===== src/rtl/dp_ctrl_pkg.sv =====
// Shared types and sizing helpers for the datapath-group reset/debug controller.
package dp_ctrl_pkg;

    // Reset sequencer states.
    typedef enum logic [1:0] {
        ST_HOLD    = 2'd0,
        ST_STAGGER = 2'd1,
        ST_RUN     = 2'd2
    } dp_state_e;

    // Default geometry of the group.
    localparam int unsigned DW_DEF     = 32;
    localparam int unsigned NCORES_DEF = 4;

    // One core's debug word at the default width.
    typedef logic [DW_DEF-1:0] dbg_word_t;

    // Select width for n channels, never narrower than one bit.
    function automatic int unsigned sel_w(input int unsigned n);
        return (n > 1) ? $clog2(n) : 1;
    endfunction

    // Width of a counter that must hold the value n, never narrower than one bit.
    function automatic int unsigned cnt_w(input int unsigned n);
        return (n > 0) ? $clog2(n + 1) : 1;
    endfunction

    // Readout select width for the default group size.
    localparam int unsigned SELW = sel_w(NCORES_DEF);

endpackage


===== src/rtl/dp_wdt_chan.sv =====
// Single debug channel: per-core reset flop, stall watchdog and sticky STALL flag.
// With DP_WDT_AUTORST_EN defined, a new stall pulses the core's reset for
// ARST_CYCLES cycles; otherwise the stall flag is report-only.
module dp_wdt_chan #(
    parameter int unsigned DW          = 32,
    parameter int unsigned WDT_CYCLES  = 1024
`ifdef DP_WDT_AUTORST_EN
    ,
    parameter int unsigned ARST_CYCLES = 2
`endif
) (
    input  logic          clk,
    input  logic          rst_n,
    input  logic          release_nxt,
    input  logic [DW-1:0] debug,
    output logic          core_res,
    output logic          stall
);

    localparam int unsigned CNT_W = $clog2(WDT_CYCLES + 1);

    logic [DW-1:0]    prev_q;
    logic [CNT_W-1:0] cnt_q;
    logic [CNT_W-1:0] cnt_d;
    logic             stall_q;
    logic             stall_set_c;
    logic             res_q;
    logic             res_d;

`ifdef DP_WDT_AUTORST_EN
    localparam int unsigned ARST_W = (ARST_CYCLES > 0) ? $clog2(ARST_CYCLES + 1) : 1;

    logic [ARST_W-1:0] arst_q;
    logic [ARST_W-1:0] arst_d;
`endif

    // Unchanged-word counter; frozen at zero while the core is held in reset.
    always_comb begin
        cnt_d = cnt_q;
        if (res_q) begin
            cnt_d = '0;
        end else if (debug != prev_q) begin
            cnt_d = '0;
        end else if (cnt_q != CNT_W'(WDT_CYCLES)) begin
            cnt_d = cnt_q + 1'b1;
        end
        stall_set_c = !stall_q && (cnt_d == CNT_W'(WDT_CYCLES));
    end

`ifdef DP_WDT_AUTORST_EN
    // Reset request: sequencer hold, or a countdown armed by the stall's rising edge.
    always_comb begin
        arst_d = arst_q;
        if (stall_set_c) begin
            arst_d = ARST_W'(ARST_CYCLES);
        end else if (arst_q != '0) begin
            arst_d = arst_q - 1'b1;
        end
        res_d = !release_nxt || (arst_d != '0);
    end

    // Auto-reset countdown register.
    always_ff @(posedge clk or negedge rst_n) begin
        if (!rst_n) begin
            arst_q <= '0;
        end else begin
            arst_q <= arst_d;
        end
    end
`else
    // Reset request comes from the sequencer alone.
    always_comb begin
        res_d = !release_nxt;
    end
`endif

    // Channel state registers.
    always_ff @(posedge clk or negedge rst_n) begin
        if (!rst_n) begin
            prev_q  <= '0;
            cnt_q   <= '0;
            stall_q <= 1'b0;
            res_q   <= 1'b1;
        end else begin
            prev_q  <= debug;
            cnt_q   <= cnt_d;
            stall_q <= stall_q || stall_set_c;
            res_q   <= res_d;
        end
    end

    assign core_res = res_q;
    assign stall    = stall_q;

endmodule


===== src/rtl/dp_reset_debug_ctrl.sv =====
// Reset sequencer and debug monitor for a multi-core datapath group.
// Holds all cores in reset, releases them in staggered order, then watches
// each core's DEBUG word for stalls and offers an atomic snapshot readout.
// Optional feature macro: DP_WDT_AUTORST_EN (stall re-asserts that core's reset).
module dp_reset_debug_ctrl
    import dp_ctrl_pkg::*;
#(
    parameter int unsigned NCORES      = 4,
    parameter int unsigned DW          = 32,
    parameter int unsigned HOLD_CYCLES = 2,
    parameter int unsigned STAGGER     = 0,
    parameter int unsigned WDT_CYCLES  = 1024
) (
    input  logic                           XCLK,
    input  logic                           XRES,
    input  logic [NCORES-1:0][DW-1:0]      DEBUG,
    output logic [NCORES-1:0]              CORE_RES,
    output logic                           READY,
    output logic [NCORES-1:0]              STALL,
    input  logic                           SNAP_REQ,
    output logic                           SNAP_ACK,
    input  logic [sel_w(NCORES)-1:0]       SNAP_SEL,
    output logic [DW-1:0]                  SNAP_DATA
);

    localparam int unsigned SEL_W      = sel_w(NCORES);
    localparam int unsigned HOLD_W     = cnt_w(HOLD_CYCLES);
    localparam int unsigned STG_W      = cnt_w(STAGGER);
    localparam int unsigned STG_RELOAD = (STAGGER > 0) ? STAGGER - 1 : 0;

    dp_state_e          state_q;
    dp_state_e          state_d;
    logic [HOLD_W-1:0]  hold_q;
    logic [HOLD_W-1:0]  hold_d;
    logic [STG_W-1:0]   wait_q;
    logic [STG_W-1:0]   wait_d;
    logic [SEL_W-1:0]   idx_q;
    logic [SEL_W-1:0]   idx_d;
    logic [NCORES-1:0]  rel_q;
    logic [NCORES-1:0]  rel_d;
    logic               ready_q;
    logic               ready_d;

    logic [NCORES-1:0][DW-1:0] shadow_q;
    logic                      ack_q;
    logic [DW-1:0]             data_q;
    logic [DW-1:0]             data_d;

    // Sequencer next state: hold, then release cores one by one (or all at once).
    always_comb begin
        state_d = state_q;
        hold_d  = hold_q;
        wait_d  = wait_q;
        idx_d   = idx_q;
        rel_d   = rel_q;
        ready_d = ready_q;
        case (state_q)
            ST_HOLD: begin
                if (hold_q == HOLD_W'(HOLD_CYCLES - 1)) begin
                    hold_d  = '0;
                    state_d = ST_STAGGER;
                end else begin
                    hold_d = hold_q + 1'b1;
                end
            end
            ST_STAGGER: begin
                if (STAGGER == 0) begin
                    rel_d   = '1;
                    ready_d = 1'b1;
                    state_d = ST_RUN;
                end else if (wait_q != '0) begin
                    wait_d = wait_q - 1'b1;
                end else begin
                    rel_d[idx_q] = 1'b1;
                    wait_d       = STG_W'(STG_RELOAD);
                    if (idx_q == SEL_W'(NCORES - 1)) begin
                        ready_d = 1'b1;
                        state_d = ST_RUN;
                    end else begin
                        idx_d = idx_q + 1'b1;
                    end
                end
            end
            ST_RUN: begin
                state_d = ST_RUN;
            end
            default: begin
                state_d = ST_HOLD;
            end
        endcase
    end

    // Sequencer state register.
    always_ff @(posedge XCLK or negedge XRES) begin
        if (!XRES) begin
            state_q <= ST_HOLD;
            hold_q  <= '0;
            wait_q  <= '0;
            idx_q   <= '0;
            rel_q   <= '0;
            ready_q <= 1'b0;
        end else begin
            state_q <= state_d;
            hold_q  <= hold_d;
            wait_q  <= wait_d;
            idx_q   <= idx_d;
            rel_q   <= rel_d;
            ready_q <= ready_d;
        end
    end

    // One watchdog channel per core; each owns its CORE_RES and STALL bit.
    for (genvar k = 0; k < NCORES; k++) begin : g_chan
        dp_wdt_chan #(
            .DW          (DW),
            .WDT_CYCLES  (WDT_CYCLES)
`ifdef DP_WDT_AUTORST_EN
            ,
            .ARST_CYCLES (HOLD_CYCLES)
`endif
        ) u_chan (
            .clk         (XCLK),
            .rst_n       (XRES),
            .release_nxt (rel_d[k]),
            .debug       (DEBUG[k]),
            .core_res    (CORE_RES[k]),
            .stall       (STALL[k])
        );
    end

    // Readout mux; out-of-range selects read as zero.
    always_comb begin
        data_d = '0;
        for (int k = 0; k < NCORES; k++) begin
            if (SNAP_SEL == SEL_W'(k)) begin
                data_d = shadow_q[k];
            end
        end
    end

    // Snapshot capture, acknowledge and registered readout.
    always_ff @(posedge XCLK or negedge XRES) begin
        if (!XRES) begin
            shadow_q <= '0;
            ack_q    <= 1'b0;
            data_q   <= '0;
        end else begin
            if (SNAP_REQ) begin
                shadow_q <= DEBUG;
            end
            ack_q  <= SNAP_REQ;
            data_q <= data_d;
        end
    end

    assign READY     = ready_q;
    assign SNAP_ACK  = ack_q;
    assign SNAP_DATA = data_q;

endmodule


===== config.mk =====
export PLATFORM = ihp-sg13g2
export DESIGN_NAME = dp_reset_debug_ctrl
export DESIGN_NICKNAME = d
export VERILOG_FILES = /design/src/rtl/dp_ctrl_pkg.sv /design/src/rtl/dp_wdt_chan.sv /design/src/rtl/dp_reset_debug_ctrl.sv
export SDC_FILE = /design/constraint.sdc
export NUM_CORES = 1
export LEC_CHECK = 0
export ABC_AREA = 1
export BUFFER_PORTS_ARGS = -buffer_cell sg13g2_buf_1
export CAP_MARGIN = 15
export CORE_ASPECT_RATIO = 0.75
export CORE_UTILIZATION = 58
export DETAILED_ROUTE_END_ITERATION = 10
export HOLD_SLACK_MARGIN = 0.12
export PLACE_DENSITY = 0.82
export SYNTH_ARGS = -nofsm -noshare
export SYNTH_HDL_FRONTEND = slang
export SYNTH_SLANG_ARGS = --single-unit
export TNS_END_PERCENT = 10

===== constraint.sdc =====
create_clock -name XCLK -period 1.8 [get_ports XCLK]
set_input_delay 0 -clock XCLK [delete_from_list [all_inputs] [get_ports XCLK]]
set_output_delay 0 -clock XCLK [all_outputs]
set_load 0.05 [all_outputs]

==> results of run 1 <==
[per-stage QoR]
stage	cells	total power, mW	hold WS (ps)
global placement	1741	12.3	98.6
CTS	1931	18.9	122
global route	1932	19.3	125
finish	1932	18.9	131
detailed placement	1741	12.3	94.5
floorplan	1501	11.7	32.2
[cell usage in the layout, fill, tap and decap left out, types with 2 or more instances in the layout]
master,Yosys,routed
sg13g2_dfrbpq_1,350,350
sg13g2_buf_1,49,284
sg13g2_inv_1,168,168
sg13g2_nor2_1,167,167
sg13g2_nand2_1,152,152
sg13g2_dlygate4sd3_1,0,133
sg13g2_a22oi_1,102,102
sg13g2_a21oi_1,79,79
sg13g2_xnor2_1,71,71
sg13g2_mux2_1,68,68
sg13g2_xor2_1,52,52
sg13g2_buf_16,0,48
sg13g2_nor2b_1,42,42
sg13g2_nor3_1,38,38
sg13g2_nand3_1,34,34
sg13g2_o21ai_1,24,24
sg13g2_nand4_1,23,23
sg13g2_nand2b_1,21,21
sg13g2_nor4_1,20,20
sg13g2_buf_8,0,11
sg13g2_nor2_2,10,10
sg13g2_nand3b_1,5,5
sg13g2_buf_2,0,5
sg13g2_nand2_2,4,4
sg13g2_nor3_2,4,4
sg13g2_a221oi_1,3,3
sg13g2_inv_2,2,3
sg13g2_and2_1,3,3
sg13g2_nor2b_2,2,2
sg13g2_and3_1,2,2
[critical path: stages (launching register included)]
cell and delay (ps):
sg13g2_dfrbpq_1 220, sg13g2_nand4_1 260, sg13g2_nor3_2 230, sg13g2_nand4_1 300
sg13g2_nor2_2 160, sg13g2_nor2_2 70, sg13g2_nor3_2 90, sg13g2_nand3_1 110
sg13g2_nand2b_2 40
[kinds of logic after synthesis]
kind of cell / share of synthesized area (%)
xor+xnor: 6.38
compound gates: 7.45
simple gates: 15.7
buf+inv: 4.75
mux: 4.41
flops: 61.3
[layer usage]
layer | GRT usage [%] | vias to the layer above
Metal1 | - | 6112
Metal2 | 29.6 | 5797
Metal3 | 20.1 | 446
Metal4 | 0.503 | 8
Metal5 | 0 | -
[registers in the layout, indices dropped and copies added, names as in the netlist]
register                count
shadow_q                  128
g_chan.u_chan.stall         4
SNAP_ACK                    1
hold_q                      2
SNAP_DATA                  32
rel_q                       4
READY                       1
g_chan.u_chan.cnt_q        44
g_chan.u_chan.core_res      4
g_chan.u_chan.prev_q      128
state_q                     2
[cell type report]
type | instances | share of cell area (%)
Multi-Input combinational cell | 929 | 27.7
Timing Repair Buffer | 425 | 12.6
Clock inverter | 1 | 0.0211
Clock buffer | 57 | 6.96
Sequential cell | 350 | 49.9
Inverter | 170 | 2.71
[power groups by stage]
stage	registers (mW)	clock network (mW)	logic, mW
after floorplan	11.2	0	0.533
final	11.1	6.45	1.44
after CTS	11.0	6.45	1.41
after global placement	11.1	0	1.18
after global routing	11.1	6.70	1.55
after detailed placement	11.1	0	1.21
[path summary, 6_finish.rpt]
| kind | start | slack [ps] | end |
|---|---|---|---|
| max | g_chan[1].u_chan.cnt_q[2] | 210 | g_chan[1].u_chan.stall |
| max reg2reg | g_chan[1].u_chan.cnt_q[2] | 210 | g_chan[1].u_chan.stall |
| min in group XCLK | DEBUG[68] | 160 | g_chan[2].u_chan.prev_q[4] |
| max in group asynchronous | XRES | 970 | g_chan[0].u_chan.prev_q[6] |
| min reg2reg | hold_q[1] | 260 | state_q[0] |
| min | XRES | 130 | g_chan[1].u_chan.cnt_q[9] |
[timing repair]
action / 4_1_cts / 5_1_grt
gates resized for setup: 0 / 0
hold endpoints to repair: 269 / 1
hold buffers: 132 / 1
==> flow_metrics.env, run 1 <==
export IMPL_core_region_area_mm2=0.0469
export IMPL_fmax_ghz=0.629
export IMPL_initial_utilization_pct=59.7
export IMPL_cellInternalPower_mw=15.6
export IMPL_viasPerCell=6.40
export IMPL_peakVddDrop_mv=11.3
export IMPL_final_fill_count=1839
export IMPL_dpl_instance_area_mm2=0.0298
export IMPL_end_kind="flop"
export IMPL_cts_buffers=53
export IMPL_synth_common_cells="sg13g2_dfrbpq_1 (350), sg13g2_inv_1 (168), sg13g2_nor2_1 (167)"
export IMPL_path_class="reg -> reg"
export IMPL_finalSetupViolations=0
export IMPL_detailedPlacementHpwl_um=46300
export IMPL_dr_max_layer_used="Metal5"
export IMPL_wl_metal2_um=30800
export IMPL_num_vias=12400
export IMPL_fin_nets=2062
export IMPL_remaining_antenna_violation_count=0
export IMPL_clock_tree_htree_level_count=3
export IMPL_clock_power_share_pct=34.1
export IMPL_postSynthAreaPerCell_um2=18.6
export IMPL_postCtsSetupBuffers=0
export IMPL_power_density_mw_per_mm2=552
export IMPL_clkSinkCount=350
export IMPL_die_w_um=289
export IMPL_synth_top_cell_area_share_pct=61.3
export IMPL_path_max_fanout=6
export IMPL_power_static_leakage_nw=1080
export IMPL_worst_slack_ps=210
export IMPL_wl_metal4_um=2710
export IMPL_num_antenna_cells=0
export IMPL_ratio_of_cells_with_drive_above_1_in_the_final_layout_pct=4.66
export IMPL_hp_class="in -> async"
export IMPL_well_tap_cells=0
export IMPL_status="completed"
export IMPL_metal3_length_um=28400
export IMPL_synth_seq_cells=350
export IMPL_finish_utilization_pct=73.3
export IMPL_total_negative_setup_slack_ps=0
export IMPL_netlist_instances=1501
export IMPL_hold_violations=0
export IMPL_number_of_global_route_vias_before_repair=12600
export IMPL_area_occupied_by_multi_input_gates_mm2=0.00951
export IMPL_gp_congestion=0.536
export IMPL_final_setup_skew_ps=13.4
export IMPL_clockRootBuffer="sg13g2_buf_8"
export IMPL_number_of_violations_of_the_max_capacitance_limit=0
export IMPL_io_buffer_count=174
export IMPL_globalRoute_totalOverflow=0
export IMPL_row_count=49
export IMPL_critical_path_startpoint_type="flop"
export IMPL_seqCellArea_mm2=0.0171
export IMPL_fanout_violations=0
export IMPL_switching_power_mw=3.30
export IMPL_yosys_cell_count_top_type="sg13g2_dfrbpq_1"
export IMPL_grt_util_all_layers_pct=12.3
export IMPL_die_height_um=225
export IMPL_dominantRegCellSynth="sg13g2_dfrbpq_1"
export IMPL_synth_largest_area_cell="sg13g2_dfrbpq_1"
export IMPL_worst_pin_slew_ps=340
export IMPL_slew_viol_final=0
export IMPL_fin_crit_ps=1590
export IMPL_mappedNetlistNets=1634
export IMPL_cts_max_path_buffers=3
export IMPL_drt_drc=0
export IMPL_netlist_area_mm2=0.0280
export IMPL_cts_reportedPaths_clkPinSlew_ps=30
export IMPL_cp_arrival_ps=1790
export IMPL_reg2regPathDepth=8
export IMPL_synth_distinct_cells=30
export IMPL_comb_power_share_pct=7.6
export IMPL_first_iter_violations=873
export IMPL_clk_insertion_delay_late_ps=320
export IMPL_swShare_pct=17.4
export IMPL_setup_repair_after_global_routing_missed_its_margin="false"
export IMPL_dp_slack_ps=288
export IMPL_syn_to_final_growth_pct=22.6
export IMPL_drt_total_wl_um=62000
export IMPL_worst_slew_slack_as_a_fraction_of_its_limit_pct=86.5
export IMPL_seq_power_share_pct=58.4
export IMPL_cts_tree="done"
export IMPL_routed_wire_length_per_instance_um=32.1
export IMPL_grt_start_max_net_pins=9
export IMPL_global_route_wire_length_before_repair_um=93300
export IMPL_firstDrtPassIters=4
export IMPL_finish_instance_area_mm2=0.0343
export IMPL_synth_warnings=1
export IMPL_synth_sequential_area_ratio_pct=61.3
export IMPL_io_pins=175
export IMPL_layout_worst_path_cycle_share_pct=88.4
export IMPL_antenna_found_initial=0
export IMPL_worstPathRequired_ps=2000
export IMPL_netlist_top_cells_area="sg13g2_dfrbpq_1 (61%), sg13g2_mux2_1 (4.4%), sg13g2_nor2_1 (4.3%), sg13g2_a22oi_1 (4.0%), sg13g2_nand2_1 (3.9%)"
export IMPL_dieArea_mm2=0.0650
Power figures use the tool's default switching activity.
==> run 2: changes to the inputs <==
CORE_UTILIZATION = 59   (was 58)
CTS_BUF_LIST = sg13g2_buf_8   (was default)
PLACE_DENSITY = 0.83   (was 0.82)
==> run 2 against run 1 <==
Against the previous run:
- critical path depth unchanged
- utilization down 1.7 points
- wire length fell by 0.70%
- clock-buffer cell count stayed put
- setup slack barely moved
- global-route usage about the same
- combinational power about the same
- first-iteration DRC count shrank 15%
- fmax barely moved
- non-clock buffer count unchanged
- clock power down 34%
- critical endpoint unchanged
- highest routed layer unchanged
==> flow_metrics.env, run 2 (synthesis gave the netlist of run 1 again) <==
export IMPL_layout_cells_most_common_list="sg13g2_dfrbpq_1 (350), sg13g2_buf_1 (279), sg13g2_inv_1 (168), sg13g2_nor2_1 (167), sg13g2_nand2_1 (152)"
export IMPL_finalSetupViolations=0
export IMPL_drt_total_wl_um=61600
export IMPL_grt_start_max_net_pins=9
export IMPL_final_setup_skew_ps=7.26
export IMPL_row_count=49
export IMPL_critical_path_startpoint_type="flop"
export IMPL_power_static_leakage_nw=1080
export IMPL_remaining_antenna_violation_count=0
export IMPL_setup_repair_after_global_routing_missed_its_margin="false"
export IMPL_die_height_um=224
export IMPL_layout_commonest_cell="sg13g2_dfrbpq_1"
export IMPL_hold_violations=0
export IMPL_worst_pin_slew_ps=442
export IMPL_global_route_wire_length_before_repair_um=92400
export IMPL_postCtsSetupBuffers=0
export IMPL_top_regs="g_chan.u_chan.prev_q (128), shadow_q (128), g_chan.u_chan.cnt_q (44)"
export IMPL_clock_tree_htree_level_count=3
export IMPL_viasPerCell=6.37
export IMPL_core_region_area_mm2=0.0465
export IMPL_metal3_usage_pct=20.7
export IMPL_clk_insertion_delay_late_ps=290
export IMPL_fin_crit_ps=1590
export IMPL_antenna_found_initial=0
export IMPL_path_max_fanout=6
export IMPL_grt_util_all_layers_pct=12.3
export IMPL_cts_reportedPaths_clkPinSlew_ps=30
export IMPL_grtUsagemetal4_pct=0.303
export IMPL_number_of_global_route_vias_before_repair=12600
export IMPL_end_kind="flop"
export IMPL_total_negative_setup_slack_ps=0
export IMPL_drt_drc=0
export IMPL_clockRootBuffer="sg13g2_buf_8"
export IMPL_well_tap_cells=0
export IMPL_dpl_cell_count=1743
export IMPL_cts_max_path_buffers=3
export IMPL_gp_congestion=0.520
export IMPL_ratio_of_cells_with_drive_above_1_in_the_final_layout_pct=5.02
export IMPL_groute_layer_metal2_usage_pct=28.9
export IMPL_timing_critical_path_slowest_stage_cell="sg13g2_nand4_1"
export IMPL_io_buffer_count=174
export IMPL_fin_nets=2062
export IMPL_io_pins=175
export IMPL_path_class="reg -> reg"
export IMPL_fanout_violations=0
export IMPL_cpLargestDelayFamily="simple AND/OR/NAND/NOR gates"
export IMPL_die_w_um=287
export IMPL_max_stage_delay_ps=290
export IMPL_gr_max_usage_layer="Metal2"
export IMPL_cp_arrival_ps=1770
export IMPL_slew_viol_final=0
export IMPL_cts_buffers=53
export IMPL_timing_critical_path_cells="nand4_1 > nor3_2 > nand4_1 > nor2_2 > nor2_2 > nor3_2 > nand3_1 > nand2b_2"
export IMPL_first_iter_violations=744
export IMPL_timing_critical_path_buf_inv=0
export IMPL_worstPathRequired_ps=1980
export IMPL_worst_slew_slack_as_a_fraction_of_its_limit_pct=82.4
export IMPL_num_vias=12300
export IMPL_status="completed"
export IMPL_cts_tree="done"
export IMPL_final_fill_count=1921
export IMPL_power_density_mw_per_mm2=502
export IMPL_number_of_violations_of_the_max_capacitance_limit=0
export IMPL_num_antenna_cells=0
export IMPL_dieArea_mm2=0.0641
export IMPL_fmax_ghz=0.629
export IMPL_initial_utilization_pct=60.2
export IMPL_globalRoute_totalOverflow=0
export IMPL_hp_class="in -> reg"
export IMPL_syn_to_final_growth_pct=18.9
export IMPL_detailedPlacementHpwl_um=46900
export IMPL_clkSinkCount=350
export IMPL_layout_worst_path_cycle_share_pct=88.4
export IMPL_peakVddDrop_mv=5.85
export IMPL_routed_wire_length_per_instance_um=31.9
export IMPL_stdcell_count=1932
export IMPL_firstDrtPassIters=5
## run 2: cell count changes in the layout (fill, tap and decap cells not counted)
cell                  change
sg13g2_buf_8             +48
sg13g2_buf_16            -48
sg13g2_dlygate4sd3_1      -2
sg13g2_buf_1              -5
sg13g2_buf_2              +5
sg13g2_buf_4              +2
## run 2: final timing paths
check                                                from                    endpoint  slack (ps)  cells past startpoint
worst min-delay path                          SNAP_SEL[0]                SNAP_DATA[7]         160                      5
worst max-delay path            g_chan[1].u_chan.cnt_q[2]      g_chan[1].u_chan.stall         210                      8
worst min register to register                  hold_q[1]                  state_q[0]         270                      1
worst max register to register  g_chan[1].u_chan.cnt_q[2]      g_chan[1].u_chan.stall         210                      8
max in group asynchronous                            XRES  g_chan[0].u_chan.prev_q[8]         710                      5
min in group asynchronous                            XRES      g_chan[2].u_chan.stall         460                      2
## run 2: tightest hold or removal path, stage by stage
cell and delay, ps:
sg13g2_buf_1 80, sg13g2_nand2_1 50, sg13g2_inv_1 90, sg13g2_a22oi_1 100, sg13g2_nand2_1 80
## run 2: power by group
| group | internal (mW) | switching [mW] | total (mW) |
|---|---|---|---|
| clock | 2.33 | 1.93 | 4.26 |
| sequential | 10.8 | 0.215 | 11.0 |
| combinational | 0.585 | 0.842 | 1.43 |
## run 2: final cells by class
type,count,area [um2],area share (%)
repair buffers,425,4350,13.1
clock buffers,57,1340,4.04
clock inverters,1,7.26,0.0218
flip-flops and latches,350,17100,51.5
multi-input cells,929,9510,28.6
inverters,170,929,2.79
## run 2: metal layers
layer,up-vias,routed length [um]
Metal5,-,61
Metal4,4,2540
Metal3,428,28500
Metal2,5757,30500
Metal1,6119,-
## run 2: metrics by stage
stage | hold WS (ps) | worst slack [ps] | area, um2 | util (%) | power, mW
2_1_floorplan | 32.2 | 538 | 28000 | - | 11.7
3_3_place_gp | 97.2 | 406 | 29800 | 64.1 | 12.3
3_5_place_dp | 102 | 263 | 29800 | 64.1 | 12.3
4_1_cts | 131 | 233 | 33300 | 71.6 | 16.6
5_1_grt | 155 | 63.6 | 33300 | 71.6 | 17.1
6_report | 163 | 209 | 33300 | 71.6 | 16.7
## run 2: repair_timing
item,in CTS,in global routing
hold endpoints to repair,262,0
hold buffers,131,0
resized for setup,0,0
==> run 3: changes to the inputs <==
RECOVER_POWER = 50   (was default)
==> run 3 against run 2 <==
Against the previous run:
- wire length barely moved
- fmax barely moved
- utilization fell by 0.14 points
- sequential share of layout area is 0.10 points higher
- via count up 0.13%
- clock skew increased by 0.76 ps
- design area shrank 0.20%
- critical path type unchanged
- largest power group unchanged
- highest routed layer unchanged
==> flow_metrics.env, run 3 (synthesis gave the netlist of run 1 again) <==
export IMPL_finalSetupViolations=0
export IMPL_timing_critical_path_buf_inv=0
export IMPL_fmax_ghz=0.629
export IMPL_max_stage_delay_ps=290
export IMPL_number_of_global_route_vias_before_repair=12600
export IMPL_seq_power_share_pct=66.0
export IMPL_status="completed"
export IMPL_core_region_area_mm2=0.0465
export IMPL_detailedPlacementHpwl_um=46900
export IMPL_global_route_wire_length_before_repair_um=92400
export IMPL_worstPathRequired_ps=1980
export IMPL_cellInternalPower_mw=13.7
export IMPL_firstDrtPassIters=5
export IMPL_dpl_cell_count=1743
export IMPL_routed_wire_length_per_instance_um=31.8
export IMPL_final_setup_skew_ps=8.01
export IMPL_seqCellArea_mm2=0.0171
export IMPL_globalRoute_totalOverflow=0
export IMPL_clock_power_share_pct=25.5
export IMPL_die_height_um=224
export IMPL_cts_buffers=53
export IMPL_cts_reportedPaths_clkPinSlew_ps=30
export IMPL_wl_metal2_um=30600
export IMPL_first_iter_violations=680
export IMPL_grt_util_all_layers_pct=12.3
export IMPL_end_kind="flop"
export IMPL_num_antenna_cells=0
export IMPL_cts_max_path_buffers=3
export IMPL_dp_slack_ps=263
export IMPL_fanout_violations=0
export IMPL_num_vias=12300
export IMPL_clk_insertion_delay_late_ps=300
export IMPL_worst_slack_ps=210
export IMPL_setup_repair_after_global_routing_missed_its_margin="false"
export IMPL_layout_commonest_cell="sg13g2_dfrbpq_1"
export IMPL_power_static_leakage_nw=1080
export IMPL_io_pins=175
export IMPL_ratio_of_cells_with_drive_above_1_in_the_final_layout_pct=4.40
export IMPL_well_tap_cells=0
export IMPL_number_of_violations_of_the_max_capacitance_limit=0
export IMPL_swShare_pct=17.9
export IMPL_worst_slew_slack_as_a_fraction_of_its_limit_pct=82.8
export IMPL_cts_tree="done"
export IMPL_layout_worst_path_cycle_share_pct=88.3
export IMPL_finalHoldWorstSlack_ps=158
export IMPL_dieArea_mm2=0.0641
export IMPL_initial_utilization_pct=60.2
export IMPL_dpl_instance_area_mm2=0.0298
export IMPL_power_density_mw_per_mm2=503
export IMPL_metal3_length_um=28400
export IMPL_layout_cells_most_common_list="sg13g2_dfrbpq_1 (350), sg13g2_buf_1 (291), sg13g2_inv_1 (168), sg13g2_nor2_1 (167), sg13g2_nand2_1 (152)"
export IMPL_row_count=49
export IMPL_switching_power_mw=2.99
export IMPL_io_buffer_count=174
export IMPL_finish_utilization_pct=71.4
export IMPL_timing_critical_path_slowest_stage_cell="sg13g2_nand4_1"
export IMPL_clkSinkCount=350
export IMPL_gp_congestion=0.520
export IMPL_path_class="reg -> reg"
export IMPL_path_max_fanout=6
export IMPL_antenna_found_initial=0
export IMPL_fin_total_pwr_mw=16.7
export IMPL_cpLargestDelayFamily="simple AND/OR/NAND/NOR gates"
export IMPL_hold_violations=0
export IMPL_finish_instance_area_mm2=0.0332
export IMPL_wl_metal4_um=2480
export IMPL_total_negative_setup_slack_ps=0
export IMPL_clockRootBuffer="sg13g2_buf_8"
export IMPL_viasPerCell=6.38
export IMPL_die_w_um=287
export IMPL_fin_crit_ps=1590
export IMPL_top_regs="g_chan.u_chan.prev_q (128), shadow_q (128), g_chan.u_chan.cnt_q (44)"
export IMPL_drt_drc=0
export IMPL_area_occupied_by_multi_input_gates_mm2=0.00951
export IMPL_cp_arrival_ps=1770
export IMPL_peakVddDrop_mv=5.86
export IMPL_remaining_antenna_violation_count=0
export IMPL_comb_power_share_pct=8.5
export IMPL_fin_nets=2062
export IMPL_worst_pin_slew_ps=431
export IMPL_final_fill_count=1932
export IMPL_clock_tree_htree_level_count=3
export IMPL_syn_to_final_growth_pct=18.7
export IMPL_slew_viol_final=0
export IMPL_hp_class="in -> reg"
export IMPL_stdcell_count=1932
export IMPL_grt_start_max_net_pins=9
export IMPL_dr_max_layer_used="Metal5"
export IMPL_drt_total_wl_um=61500
export IMPL_timing_critical_path_cells="nand4_1 > nor3_2 > nand4_1 > nor2_2 > nor2_2 > nor3_2 > nand3_1 > nand2b_2"
export IMPL_critical_path_startpoint_type="flop"
run 3: changes by cell type in the layout (fill, tap and decap cells not counted):
cell / delta
sg13g2_buf_4: -3
sg13g2_buf_1: +12
sg13g2_buf_8: -2
sg13g2_buf_2: -7
run 3: cell type report:
cell class / instances / area share (%)
sequential: 350 / 51.6
clock buffer: 57 / 4.05
clock inverter: 1 / 0.0218
timing repair buffer: 425 / 12.9
inverter: 170 / 2.80
multi-input combinational: 929 / 28.6
run 3: worst register-to-register path, stage by stage, from the launching register on:
cell and delay (ps):
sg13g2_dfrbpq_1 220, sg13g2_nand4_1 270, sg13g2_nor3_2 230, sg13g2_nand4_1 290, sg13g2_nor2_2 170, sg13g2_nor2_2 70
sg13g2_nor3_2 90, sg13g2_nand3_1 110, sg13g2_nand2b_2 40
run 3: worst paths after layout:
| check | cells after the start | end | from | slack [ps] |
|---|---|---|---|---|
| setup / recovery | 8 | g_chan[1].u_chan.stall | g_chan[1].u_chan.cnt_q[2] | 210 |
| setup reg to reg | 8 | g_chan[1].u_chan.stall | g_chan[1].u_chan.cnt_q[2] | 210 |
| min in group asynchronous | 2 | g_chan[2].u_chan.stall | XRES | 410 |
| hold / removal | 5 | SNAP_DATA[7] | SNAP_SEL[0] | 160 |
| hold reg to reg | 1 | state_q[0] | hold_q[1] | 270 |
| max in group asynchronous | 5 | READY | XRES | 560 |
run 3: routing by layer:
layer | vias to the layer above | GRT usage, %
Metal5 | - | 0
Metal4 | 2 | 0.303
Metal3 | 412 | 20.7
Metal2 | 5789 | 28.9
Metal1 | 6121 | -
run 3: power by group through the flow:
stage                     combinational, mW  sequential, mW  clock, mW
final                                  1.42            11.0       4.27
after global routing                   1.53            11.1       4.49
after CTS                              1.40            11.0       4.21
after detailed placement               1.22            11.1          0
after global placement                 1.19            11.1          0
after floorplan                       0.533            11.2          0
run 3: what timing repair did:
action	in CTS	in global routing
gates resized for setup	0	0
setup buffers	0	0
endpoints found under the hold margin	262	0
hold buffers	131	0
